==> config.mk <==
export PLATFORM = asap7
export DESIGN_NAME = f_u_seqdiv8
export DESIGN_NICKNAME = d
export VERILOG_FILES = /design/src/rtl/f_u_div_pkg.sv /design/src/rtl/f_u_div_step.sv /design/src/rtl/f_u_seqdiv8.sv
export SDC_FILE = /design/constraint.sdc
export NUM_CORES = 1
export LEC_CHECK = 0
export ABC_CLOCK_PERIOD_IN_PS = 380
export BUFFER_PORTS_ARGS = -buffer_cell BUFx4_ASAP7_75t_R
export CAP_MARGIN = 40
export CORE_ASPECT_RATIO = 2
export CORE_MARGIN = 3
export CORE_UTILIZATION = 56
export CORNER = BC
export CTS_CLUSTER_SIZE = 40
export DETAILED_ROUTE_END_ITERATION = 8
export GPL_TIMING_DRIVEN = 1
export PLACE_DENSITY = 0.82
export REMOVE_ABC_BUFFERS = 1
export SYNTH_ARGS = -nofsm -noshare
export SYNTH_HDL_FRONTEND = slang
export SYNTH_HIERARCHICAL = 1
export SYNTH_MINIMUM_KEEP_SIZE = 0
export SYNTH_SLANG_ARGS = --single-unit
==> constraint.sdc <==
# times in ps, capacitances in fF
create_clock -name clk -period 380 [get_ports clk]
set_input_delay 57 -clock clk [delete_from_list [all_inputs] [get_ports clk]]
set_output_delay 57 -clock clk [all_outputs]
set_load 1 [all_outputs]
==> src/rtl/f_u_div_pkg.sv <==
// Shared definitions for the sequential restoring divider family.
package f_u_div_pkg;

  localparam int unsigned DIV_N = 8;

  typedef enum logic [1:0] {
    IDLE = 2'd0,
    RUN  = 2'd1,
    DONE = 2'd2
  } div_state_e;

  function automatic int unsigned clog2(input int unsigned n);
    int unsigned w;
    w = 0;
    while ((32'd1 << w) < n) begin
      w = w + 1;
    end
    return w;
  endfunction

endpackage

==> src/rtl/f_u_div_step.sv <==
// One restoring-division step: (N+1)-bit ripple-borrow subtract of {0,b} from t,
// keeping t when the subtraction borrows.
module f_u_div_step #(
  parameter int unsigned N = 8
) (
  input  logic [N:0]   t_i,
  input  logic [N-1:0] b_i,
  output logic [N:0]   rem_o,
  output logic         qbit_o
);

  logic [N:0]   bb;
  logic [N:0]   diff;
  logic [N+1:0] bor;

  assign bb     = {1'b0, b_i};
  assign bor[0] = 1'b0;

  for (genvar i = 0; i <= N; i++) begin : g_fs
    assign diff[i]  = t_i[i] ^ bb[i] ^ bor[i];
    assign bor[i+1] = (~t_i[i] & bb[i]) | (~(t_i[i] ^ bb[i]) & bor[i]);
  end

  assign qbit_o = ~bor[N+1];
  assign rem_o  = qbit_o ? diff : t_i;

endmodule

==> src/rtl/f_u_seqdiv8.sv <==
// Sequential unsigned restoring divider, one quotient bit per clock,
// valid/ready handshake on operands and result.
module f_u_seqdiv8
  import f_u_div_pkg::*;
#(
  parameter int unsigned N = DIV_N
) (
  input  logic         clk,
  input  logic         rst,
  input  logic         in_valid,
  output logic         in_ready,
  input  logic [N-1:0] a,
  input  logic [N-1:0] b,
  output logic         out_valid,
  input  logic         out_ready,
  output logic [N-1:0] q,
  output logic [N-1:0] r,
  output logic         dbz
);

  localparam int unsigned CW = (clog2(N) > 0) ? clog2(N) : 1;

  div_state_e    state_q, state_d;
  logic [N:0]    rem_q, rem_d;
  logic [N-1:0]  dvd_q, dvd_d;
  logic [N-1:0]  dvs_q, dvs_d;
  logic [CW-1:0] cnt_q, cnt_d;
  logic          dbz_q, dbz_d;

  logic [N:0]    step_t;
  logic [N:0]    step_rem;
  logic          step_qbit;
  logic          rem_msb_unused;

  // Dividend register doubles as the quotient register: quotient bits enter at
  // the lsb as dividend bits leave at the msb.
  assign step_t = {rem_q[N-1:0], dvd_q[N-1]};

  f_u_div_step #(.N(N)) u_step (
    .t_i    (step_t),
    .b_i    (dvs_q),
    .rem_o  (step_rem),
    .qbit_o (step_qbit)
  );

  always_ff @(posedge clk or posedge rst) begin
    if (rst) begin
      state_q <= IDLE;
      rem_q   <= '0;
      dvd_q   <= '0;
      dvs_q   <= '0;
      cnt_q   <= '0;
      dbz_q   <= 1'b0;
    end else begin
      state_q <= state_d;
      rem_q   <= rem_d;
      dvd_q   <= dvd_d;
      dvs_q   <= dvs_d;
      cnt_q   <= cnt_d;
      dbz_q   <= dbz_d;
    end
  end

  always_comb begin
    state_d = state_q;
    rem_d   = rem_q;
    dvd_d   = dvd_q;
    dvs_d   = dvs_q;
    cnt_d   = cnt_q;
    dbz_d   = dbz_q;
    unique case (state_q)
      IDLE: begin
        if (in_valid) begin
          dvd_d   = a;
          dvs_d   = b;
          rem_d   = '0;
          cnt_d   = CW'(N - 1);
          dbz_d   = (b == '0);
          state_d = RUN;
        end
      end
      RUN: begin
        rem_d = step_rem;
        dvd_d = {dvd_q[N-2:0], step_qbit};
        if (cnt_q == '0) begin
          state_d = DONE;
        end else begin
          cnt_d = cnt_q - CW'(1);
        end
      end
      DONE: begin
        if (out_ready) begin
          state_d = IDLE;
        end
      end
      default: state_d = IDLE;
    endcase
  end

  // Bit N of the partial remainder is always zero once the division completes.
  assign rem_msb_unused = rem_q[N];

  assign in_ready  = (state_q == IDLE);
  assign out_valid = (state_q == DONE);
  assign q         = dvd_q;
  assign r         = rem_q[N-1:0];
  assign dbz       = dbz_q;

endmodule

Yosys cells after proc, flatten, opt, wreduce, memory -nomap -nowiden
Cells that the tools add are included.

storage, ports and cells
  flip-flop bits (word level) = 30
  input port bits = 20
  output and inout bits = 19
  word-level logic and storage cells = 88

operators by class
  $add $sub $neg = 1
  equal/unequal tests = 6
  mux-type cells = 12
  bitwise gates (word level) = 55
  reduce and logical (&&, ||, !) cells = 8

operators by type and width
  kind                 count
  $pmux 8 s2           2
  $mux 8               3
  $not 1->1            17
  $and 1x1->1          16
  $xor 1x1->1          15
  $logic_not 8->1      1
  $or 1x1->1           7
  $mux 2               3
  $mux 3               2
  $ne 2x2->1 const B   3
  $pmux 2 s3           1
  $pmux 3 s2           1
  $reduce_and 3->1     2
  $reduce_and 2->1     2
  $logic_not 3->1      1
  $sub 3x1->3 const B  1
  $eq 2x1->1 const B   1
  $eq 2x2->1 const B   1
  $logic_not 2->1      1
  $ne 2x1->1 const B   1
  $reduce_bool 2->1    1

Logic depth before layout (Yosys ltp)
Gate-level depths: netlist of the first run.

  depth after elaboration = 19
  mapped depth = 20

Cells and area by module
Netlist of the first run, hierarchy kept.

modules (own cells, without submodules)
  module        instances  cells each  area each (µm²)
  f_u_seqdiv8   1          151         21.520
  f_u_div_step  1          43          4.243

Worst setup path after synthesis of the first run
No wires, ideal clock.

  kind = flip-flop to flip-flop
  start = reg dvd_q[7] (netlist: q[7])
  end = reg dvd_q[0] (netlist: q[0])
  arrival = 340.9 ps
  slack = 24.5 ps
  cell stages (with the launch flop) = 21
  buffers on the path = 1
  period minus slack after synthesis = 355.5 ps
  cell sequence = DFFASRHQNx1 > INVx1 > INVx1 > AND2x2 > FAx1 > INVx1 > FAx1 > INVx1 > FAx1 > INVx1 > FAx1 > INVx1 > FAx1 > INVx1 > FAx1 > FAx1 > BUFx6f > NAND2x2 > OR3x1 > OA21x2 > OA21x2

between the ends
  longest elaborated chain between the ends = 19

ends and longest elaborated chain
  item                       line                RTL
  start, declared            f_u_seqdiv8.sv:25   logic [N-1:0] dvd_q, dvd_d;
  start signal, assigned     f_u_seqdiv8.sv:57   dvd_q <= dvd_d;
  $not 1->1                  f_u_div_step.sv:21  assign bor[i+1] = (~t_i[i] & bb[i]) | (~(t_i[i] ^ bb[i]) & bor[i]);
  $and 1x1->1 (2 in series)  f_u_div_step.sv:21
  $or 1x1->1                 f_u_div_step.sv:21
  $and 1x1->1                f_u_div_step.sv:21
  $or 1x1->1                 f_u_div_step.sv:21
  $and 1x1->1                f_u_div_step.sv:21
  $or 1x1->1                 f_u_div_step.sv:21
  $and 1x1->1                f_u_div_step.sv:21
  (+3 left out)              -
  $and 1x1->1                f_u_div_step.sv:21
  $or 1x1->1                 f_u_div_step.sv:21
  $and 1x1->1                f_u_div_step.sv:21
  $or 1x1->1                 f_u_div_step.sv:21
  $and 1x1->1                f_u_div_step.sv:21
  $not 1->1                  f_u_div_step.sv:24  assign qbit_o = ~bor[N+1];
  net step_qbit              f_u_seqdiv8.sv:32   logic step_qbit;
  $pmux 8 s2                 f_u_seqdiv8.sv:71   unique case (state_q)

The timed path passes the listed nets, and every way through them passes these cells.
A chain may end at the register's enable or synchronous reset.

Worst setup path in the final report of the first run
  start = reg dvd_q[7] (netlist: q[7])
  end = reg rem_q[0]

between the ends
  longest elaborated chain between the ends = 19
  elaborated cells on any way between the ends = 20
  those cells by class = mux: 2; bitwise: 18

ends and longest elaborated chain
  item                       line                RTL
  $not 1->1                  f_u_div_step.sv:21
  $and 1x1->1 (2 in series)  f_u_div_step.sv:21
  $or 1x1->1                 f_u_div_step.sv:21
  $and 1x1->1                f_u_div_step.sv:21
  $or 1x1->1                 f_u_div_step.sv:21
  $and 1x1->1                f_u_div_step.sv:21
  $or 1x1->1                 f_u_div_step.sv:21
  $and 1x1->1                f_u_div_step.sv:21
  (+3 left out)              -
  $and 1x1->1                f_u_div_step.sv:21
  $or 1x1->1                 f_u_div_step.sv:21
  $and 1x1->1                f_u_div_step.sv:21
  $or 1x1->1                 f_u_div_step.sv:21
  $and 1x1->1                f_u_div_step.sv:21
  $mux 8 (*)                 f_u_div_step.sv:25  assign rem_o = qbit_o ? diff : t_i;
  net step_rem[0]            f_u_seqdiv8.sv:31   logic [N:0] step_rem;
  $pmux 8 s2 (*)             f_u_seqdiv8.sv:71
  end signal, assigned       f_u_seqdiv8.sv:56   rem_q <= rem_d;
  end, declared              f_u_seqdiv8.sv:24   logic [N:0] rem_q, rem_d;

Mark *: on every way through the listed nets, which the timed path passes. The rest lies on a longest branch.

==> impl_metrics.toml, run 1 <==
[detailed_routing]
vias = 1875
final_antenna_net_count = 0
first_pass_iters = 4
drt-total-wl_microns = 591
via_per_inst = 5.68
drt_iter0_markers = 88
drc = 0
wl_per_cell_microns = 1.79

[critical_path]
reg2reg_from = "q[7]$_DFFE_PP0P_"
start_kind = "flip-flop"
critical-path-top-delay-family = "adder cells"
cp_max_fo = 3
slowest_stage = "DFFASRHQNx1"
critical_path.startpoint = "q[7]$_DFFE_PP0P_"
critPathRequiredTime_ps = 405
max_stage_delay_ps = 46
cp.arrival_ps = 400
critPathBufInv = 9
reg2reg_to = "rem_q[0]$_DFFE_PP0P_"
path_class = "reg2reg"
end_kind = "flip-flop"
rr_worst_depth = 20
crit_top_cell = "FAx1"
crit_chain = "INVx1 > INVx2 > AND2x4 > FAx1 > INVx1 > FAx1 > INVx1 > FAx1 > INVx1 > FAx1 > INVx1 > FAx1 > INVx1 > FAx1 > FAx1 > BUFx3 > INVx2 > OA21x2 > XNOR2x1 > AO32x1"
r2r_setup_slack_ps = 5

[global_routing]
use_m2 = 0.0647
overflow = 0
grt_busiest_layer = "M3"
grt_util_m3 = 0.0994
grt_use_total = 0.0440
grt_max_degree = 21
grt_pass1_vias = 1918
m4_usage = 0.0225
grt_pass1_wl_microns = 931

[pwr]
p_int_uw = 561
p_sw_uw = 343
power_frac_seq = 0.279
p_total_uw = 905
pwr-share-clk = 0.109
ir_drop_uv = 10100
p_comb_frac = 0.611
p_leak_uw = 0.0160
powerDensity_nw_per_um2 = 27200
switching_share = 0.380

[place]
hpwl_microns = 483
place.gp.congestion = 0.503
port_buffers = 38

[sta]
fin_skew_ps = 3.26
drv_slew = 0
finalHoldViolations = 0
setup_viol = 0
rsz0062_at_grt = "true"
period_share = 0.987
max_clock_freq_ghz = 2.67
worst_slew_pin_slew_ps = 114
timing.slew.headroom = 0.643
tns_ps = 0
period_minus_slack_ps = 375

[layout]
insertedDiodeCount = 0
drive_gt1_frac = 0.347
syn_to_final_growth_pct = 29.5
layout.nets = 288

[clock_tree]
insertion_delay_ps = 38
hold_buffers = 0
cts_buffer_depth = 2
clk_pin_slew_ps = 24
cts_tree = "built"
clock_sinks = 30
numCtsBuffers = 5
cts.htree.levels = 2
clock_tree.root_cell = "BUFx2"

[die]
die-area_sq_um = 168
top_level_ports = 39
rows = 34
dieHeight_microns = 15.6
floorplan.die.width_microns = 10.8
initial_core_util = 0.589
core_sq_um = 43.6

[synth]
syn-cell-area_sq_um = 25.7
synth-warning-count = 33
syn_area_per_cell_sq_um = 0.133
netlist_instances = 193

[worst_hold_path]
holdPathStages = 2
min_to = "dvs_q[4]$_DFFE_PP0P_"
hp-class = "in2reg"
hold_start = "b[4]"

[status]
status = "complete, no violations"

[run]
cap_violations = 0
layout by cell type, fill, tap and decap left out:
cell	n
OA211x2	8
NOR2x1	2
OA21x2	14
TIEHIx1	30
OR3x1	8
OR4x1	2
DFFASRHQNx1	30
AO21x1	10
AND2x4	1
AO221x2	1
INVx1	50
BUFx3	3
AND3x1	8
BUFx12	2
BUFx4	38
AOI21x1	7
XNOR2x1	1
OAI21x1	2
NAND2x1	2
AND2x2	3
BUFx2	5
NAND2x2	1
AO32x1	9
INVx3	4
AND4x1	2
FAx1	7
OR5x1	1
BUFx12f	1
AO21x2	8
INVx2	2
metrics by stage:
| stage | util | setup WS (ps) | cell area [sq um] | instances | hold WS (ps) |
|---|---|---|---|---|---|
| after floorplan | - | -2.95 | 25.9 | 212 | 38.0 |
| after global placement | 0.732 | 12.8 | 31.9 | 320 | 38.9 |
| after detailed placement | 0.738 | 4.50 | 32.2 | 321 | 40.2 |
| after CTS | 0.760 | 3.57 | 33.2 | 330 | 36.6 |
| after global routing | 0.762 | -10.1 | 33.2 | 330 | 34.7 |
| final | 0.762 | 4.88 | 33.2 | 330 | 37.5 |
worst reg2reg max path: cells and delay by family, from the launching register on:
kind            cells  stage delay, ps
compound gates      2              35
xor+xnor            1              15
fa+ha+maj           7             137
buf+inv             9             114
flops               1              46
simple gates        1              15
how the worst max path moves through the flow:
stage,cells past startpoint,endpoint
2_1_floorplan,19,q[0]$_DFFE_PP0P_
3_3_place_gp,20,rem_q[0]$_DFFE_PP0P_
3_5_place_dp,20,rem_q[0]$_DFFE_PP0P_
4_1_cts,20,rem_q[0]$_DFFE_PP0P_
5_1_grt,20,rem_q[0]$_DFFE_PP0P_
6_report,20,rem_q[0]$_DFFE_PP0P_
routing by layer:
layer	routed length [microns]	vias up	share of wire
M7	0	-	0
M6	0	0	0
M5	48	2	0.081
M4	60	38	0.10
M3	333	103	0.56
M2	148	1016	0.25
M1	-	716	-
sequential cells by signal (all words and copies together) (netlist names):
name / count
dvs_q: 8
q: 8
rem_q: 8
cnt_q: 3
state_q: 2
dbz: 1
power by group through the flow:
stage	sequential (uW)	combinational (uW)	clock [uW]
2_1_floorplan	250	433	0
3_3_place_gp	257	543	0
3_5_place_dp	257	549	0
4_1_cts	253	555	99.2
5_1_grt	256	582	104
6_report	253	553	98.9
final cells by class:
class / count / area [sq um]
Sequential cell: 30 / 11.4
Clock inverter: 1 / 0.0729
Fill cell: 273 / 10.4
Tie cell: 30 / 1.31
Inverter: 55 / 2.52
Multi-Input combinational cell: 97 / 10.7
Tap cell: 68 / 1.98
Clock buffer: 7 / 0.831
Timing Repair Buffer: 42 / 4.40
what timing repair did:
action                     in CTS  in global routing
setup endpoints to repair       1                  4
resized for setup               0                  2
pin swaps                       1                  2
cloned                          0                  0
setup buffers                   1                  0
Power figures use the tool's default switching activity.
==> run 2: changes to the inputs <==
--- a/config.mk
+++ b/config.mk
@@ -16,6 +16,7 @@
 export DETAILED_ROUTE_END_ITERATION = 8
 export GPL_TIMING_DRIVEN = 1
 export PLACE_DENSITY = 0.82
+export RECOVER_POWER = 25
 export REMOVE_ABC_BUFFERS = 1
 export SYNTH_ARGS = -nofsm -noshare
 export SYNTH_HDL_FRONTEND = slang
==> impl_metrics.toml, run 2 (synthesis results as in run 1) <==
[sta]
finalHoldViolations = 0
worst_slew_pin_slew_ps = 114
period_minus_slack_ps = 375
drv_slew = 0
period_share = 0.987
rsz0062_at_grt = "true"
timing.slew.headroom = 0.642
fin_skew_ps = 3.28
max_clock_freq_ghz = 2.66
setup_viol = 0

[layout]
final_cell_mix = "INVx1 (50), BUFx4 (38), DFFASRHQNx1 (30), TIEHIx1 (30), OA21x2 (14)"
fin_util = 0.758
syn_to_final_growth_pct = 28.7
layout.nets = 288
insertedDiodeCount = 0
drive_gt1_frac = 0.347
fin_cells = 330
final_common_cell = "INVx1"
design_area_sq_um = 33.1
nFillCells = 276
seq_area_sq_um = 11.4
multi_input_area_sq_um = 10.7

[critical_path]
path_class = "reg2reg"
cp_max_fo = 3
start_kind = "flip-flop"
max_stage_delay_ps = 46
worst-path-stages = 20
cp.arrival_ps = 400
critical-path-top-delay-family = "adder cells"
crit_top_cell = "FAx1"
crit_chain = "INVx1 > INVx2 > AND2x4 > FAx1 > INVx1 > FAx1 > INVx1 > FAx1 > INVx1 > FAx1 > INVx1 > FAx1 > INVx1 > FAx1 > FAx1 > BUFx3 > INVx2 > OA21x2 > XNOR2x1 > AO32x1"
critPathRequiredTime_ps = 405
end_kind = "flip-flop"
r2r_setup_slack_ps = 5
critPathBufInv = 9
rr_worst_depth = 20
slowest_stage = "DFFASRHQNx1"

[detailed_routing]
drc = 0
drt-total-wl_microns = 592
first_pass_iters = 4
wl_per_cell_microns = 1.79
vias = 1889
via_per_inst = 5.72
drt_iter0_markers = 101
final_antenna_net_count = 0

[place]
place.gp.congestion = 0.503
hpwl_microns = 483
port_buffers = 38
placed_cells = 321
placed_area_sq_um = 32.2

[die]
dieHeight_microns = 15.6
rows = 34
core_sq_um = 43.6
top_level_ports = 39
floorplan.die.width_microns = 10.8
die-area_sq_um = 168
initial_core_util = 0.589

[global_routing]
overflow = 0
grt_use_total = 0.0440
grt_max_degree = 21
grt_pass1_wl_microns = 931
grt_pass1_vias = 1918

[pwr]
p_leak_uw = 0.0158
powerDensity_nw_per_um2 = 27400
ir_drop_uv = 10000
p_total_uw = 904

[clock_tree]
insertion_delay_ps = 37
cts_tree = "built"
cts.htree.levels = 2
numCtsBuffers = 5
clock_sinks = 30
clk_pin_slew_ps = 24
clock_tree.root_cell = "BUFx2"
hold_buffers = 0
cts_buffer_depth = 2

[status]
status = "complete, no violations"

[run]
cap_violations = 0

[worst_hold_path]
hp-class = "in2async"
==> run 2: cell types whose count changed in the layout (fill, tap and decap cells not counted) <==
cell | before | now
BUFx12f | 1 | 0
BUFx2 | 5 | 6
==> run 2: final cells by class <==
class / count / area share
repair buffers: 42 / 0.127
multi-input cells: 97 / 0.325
tie cells: 30 / 0.0397
well taps: 68 / 0.0600
flip-flops and latches: 30 / 0.344
clock inverters: 1 / 0.00221
inverters: 55 / 0.0763
clock buffers: 7 / 0.0251
==> run 2: metal layers <==
metal | GRT usage | wire [microns] | vias up
M6 | 0 | 0 | 0
M5 | 0.0259 | 48 | 2
M1 | - | - | 716
M4 | 0.0225 | 57 | 37
M3 | 0.0994 | 338 | 99
M7 | 0 | 0 | -
M2 | 0.0647 | 148 | 1035
==> run 2: path summary, 6_finish.rpt <==
path / from / endpoint
worst max-delay path: q[7]$_DFFE_PP0P_ / rem_q[0]$_DFFE_PP0P_
worst min-delay path: rst / rem_q[5]$_DFFE_PP0P_
worst max register to register: q[7]$_DFFE_PP0P_ / rem_q[0]$_DFFE_PP0P_
worst min register to register: q[2]$_DFFE_PP0P_ / q[2]$_DFFE_PP0P_
max in group asynchronous: rst / dbz$_DFFE_PP0P_
min in group clk: b[4] / dvs_q[4]$_DFFE_PP0P_
==> run 2: what timing repair did <==
action,4_1_cts,5_1_grt
pin swaps,1,2
gates resized for setup,0,2
endpoints found under the setup margin,1,4
cloned,0,0
setup buffers,1,0
==> run 2: per-stage QoR <==
stage / worst slack (ps) / TNS (ps) / hold slack [ps]
after floorplan: -2.95 / -2.95 / 38.0
after global placement: 12.8 / 0 / 38.9
after detailed placement: 4.50 / 0 / 40.2
after CTS: 3.57 / 0 / 36.6
after global routing: -10.1 / -10.5 / 34.7
final: 4.76 / 0 / 36.2
==> run 2: where the power goes <==
group,total (uW),switching [uW],internal [uW]
Clock,98.8,44.3,54.5
Combinational,553,251,301
Sequential,253,48.2,205
Total,904,344,560
==> run 3: changes to the inputs <==
--- a/config.mk
+++ b/config.mk
@@ -18,6 +18,7 @@
 export PLACE_DENSITY = 0.82
 export RECOVER_POWER = 25
 export REMOVE_ABC_BUFFERS = 1
+export SETUP_SLACK_MARGIN = 10.0
 export SYNTH_ARGS = -nofsm -noshare
 export SYNTH_HDL_FRONTEND = slang
 export SYNTH_HIERARCHICAL = 1
==> impl_metrics.toml, run 3 (synthesis results as in run 1) <==
[global_routing]
m4_usage = 0.0225
grt_use_total = 0.0440
grt_pass1_vias = 1918
grt_util_m3 = 0.0994
grt_max_degree = 21
grt_busiest_layer = "M3"
use_m2 = 0.0647
grt_pass1_wl_microns = 931
overflow = 0

[place]
hpwl_microns = 483
port_buffers = 38
place.gp.congestion = 0.503

[critical_path]
path_class = "reg2reg"
cp_max_fo = 3
end_kind = "flip-flop"
r2r_setup_slack_ps = 6
cp.arrival_ps = 399
rr_worst_depth = 20
reg2reg_from = "q[7]$_DFFE_PP0P_"
critPathRequiredTime_ps = 405
start_kind = "flip-flop"
reg2reg_to = "rem_q[0]$_DFFE_PP0P_"

[layout]
final_common_cell = "INVx1"
insertedDiodeCount = 0
seq_area_sq_um = 11.4
syn_to_final_growth_pct = 29.1
fin_util = 0.760
drive_gt1_frac = 0.350
nFillCells = 273
final_cell_mix = "INVx1 (50), BUFx4 (38), DFFASRHQNx1 (30), TIEHIx1 (30), OA21x2 (14)"
layout.nets = 289
multi_input_area_sq_um = 10.7

[detailed_routing]
drc = 0
wl_per_cell_microns = 1.79
final_antenna_net_count = 0
first_pass_iters = 3
drt-total-wl_microns = 591
drt_iter0_markers = 102
vias = 1873
via_per_inst = 5.66

[clock_tree]
hold_buffers = 0
clock_sinks = 30
cts.htree.levels = 2
clk_pin_slew_ps = 24
cts_buffer_depth = 2
numCtsBuffers = 5
cts_tree = "built"
clock_tree.root_cell = "BUFx2"
insertion_delay_ps = 37

[run]
cap_violations = 0

[die]
core_sq_um = 43.6
rows = 34
initial_core_util = 0.589
floorplan.die.width_microns = 10.8
die-area_sq_um = 168
dieHeight_microns = 15.6
top_level_ports = 39

[sta]
max_clock_freq_ghz = 2.67
period_minus_slack_ps = 374
fin_skew_ps = 3.32
finalHoldViolations = 0
period_share = 0.985
rsz0062_at_grt = "true"
timing.slew.headroom = 0.642
worst_slew_pin_slew_ps = 115
drv_slew = 0
setup_viol = 0

[status]
status = "complete, no violations"

[pwr]
ir_drop_uv = 10400
p_leak_uw = 0.0159
powerDensity_nw_per_um2 = 27400
p_total_uw = 907

[worst_hold_path]
hp-class = "in2async"
## run 3: per-layer routing
metal  wire [microns]  vias to the layer above  part of all wire
M1                  -                      718                 -
M2                150                     1024              0.25
M3                335                       92              0.57
M4                 56                       37             0.095
M5                 49                        2             0.083
M6                  0                        0                 0
M7                  0                        -                 0
## run 3: worst max path at each step
stage / start / endpoint / cells past startpoint / slack, ps
2_1_floorplan: q[7]$_DFFE_PP0P_ / q[0]$_DFFE_PP0P_ / 19 / -3
3_3_place_gp: q[7]$_DFFE_PP0P_ / rem_q[0]$_DFFE_PP0P_ / 20 / 13
3_5_place_dp: q[7]$_DFFE_PP0P_ / rem_q[0]$_DFFE_PP0P_ / 20 / 4
4_1_cts: q[7]$_DFFE_PP0P_ / rem_q[0]$_DFFE_PP0P_ / 20 / 4
5_1_grt: q[7]$_DFFE_PP0P_ / rem_q[0]$_DFFE_PP0P_ / 20 / -8
6_report: q[7]$_DFFE_PP0P_ / rem_q[0]$_DFFE_PP0P_ / 20 / 6
## run 3: worst max-delay path, cell delays in order, from the launching register on
cell and delay (ps):
DFFASRHQNx1 46, INVx1 14, INVx2 8, AND2x4 14, FAx1 14, INVx1 12, FAx1 16, INVx1 12
FAx1 18, INVx1 12, FAx1 17, INVx1 12, FAx1 17, INVx1 12, FAx1 24, FAx1 31
BUFx3 24, INVx2 5, OA21x2 17, XNOR2x1 15, AO32x1 18
## run 3: area by class of cell
| cell class | instances | share of cell area |
|---|---|---|
| tie cells | 30 | 0.0396 |
| well taps | 68 | 0.0598 |
| clock inverters | 1 | 0.00220 |
| clock buffers | 7 | 0.0251 |
| inverters | 55 | 0.0761 |
| flip-flops and latches | 30 | 0.343 |
| multi-input cells | 97 | 0.324 |
| repair buffers | 43 | 0.130 |
## run 3: stage by stage
step	area (sq um)	setup TNS, ps	worst slack, ps	cells	hold slack (ps)
4_1_cts	33.2	0	3.57	330	36.6
3_5_place_dp	32.2	0	4.50	321	40.2
6_report	33.1	0	5.84	331	35.9
5_1_grt	33.1	-8.19	-8.19	331	34.7
3_3_place_gp	31.9	0	12.8	320	38.9
2_1_floorplan	25.9	-2.95	-2.95	212	38.0
## run 3: repair_timing
item | in CTS | in global routing
setup endpoints to repair | 3 | 9
resized for setup | 0 | 2
setup buffers | 1 | 1
pin swaps | 1 | 2
## run 3: power breakdown
part / switching, uW / total, uW / internal (uW)
clock network: 44.5 / 98.9 / 54.5
registers: 48.3 / 253 / 205
logic: 252 / 555 / 304
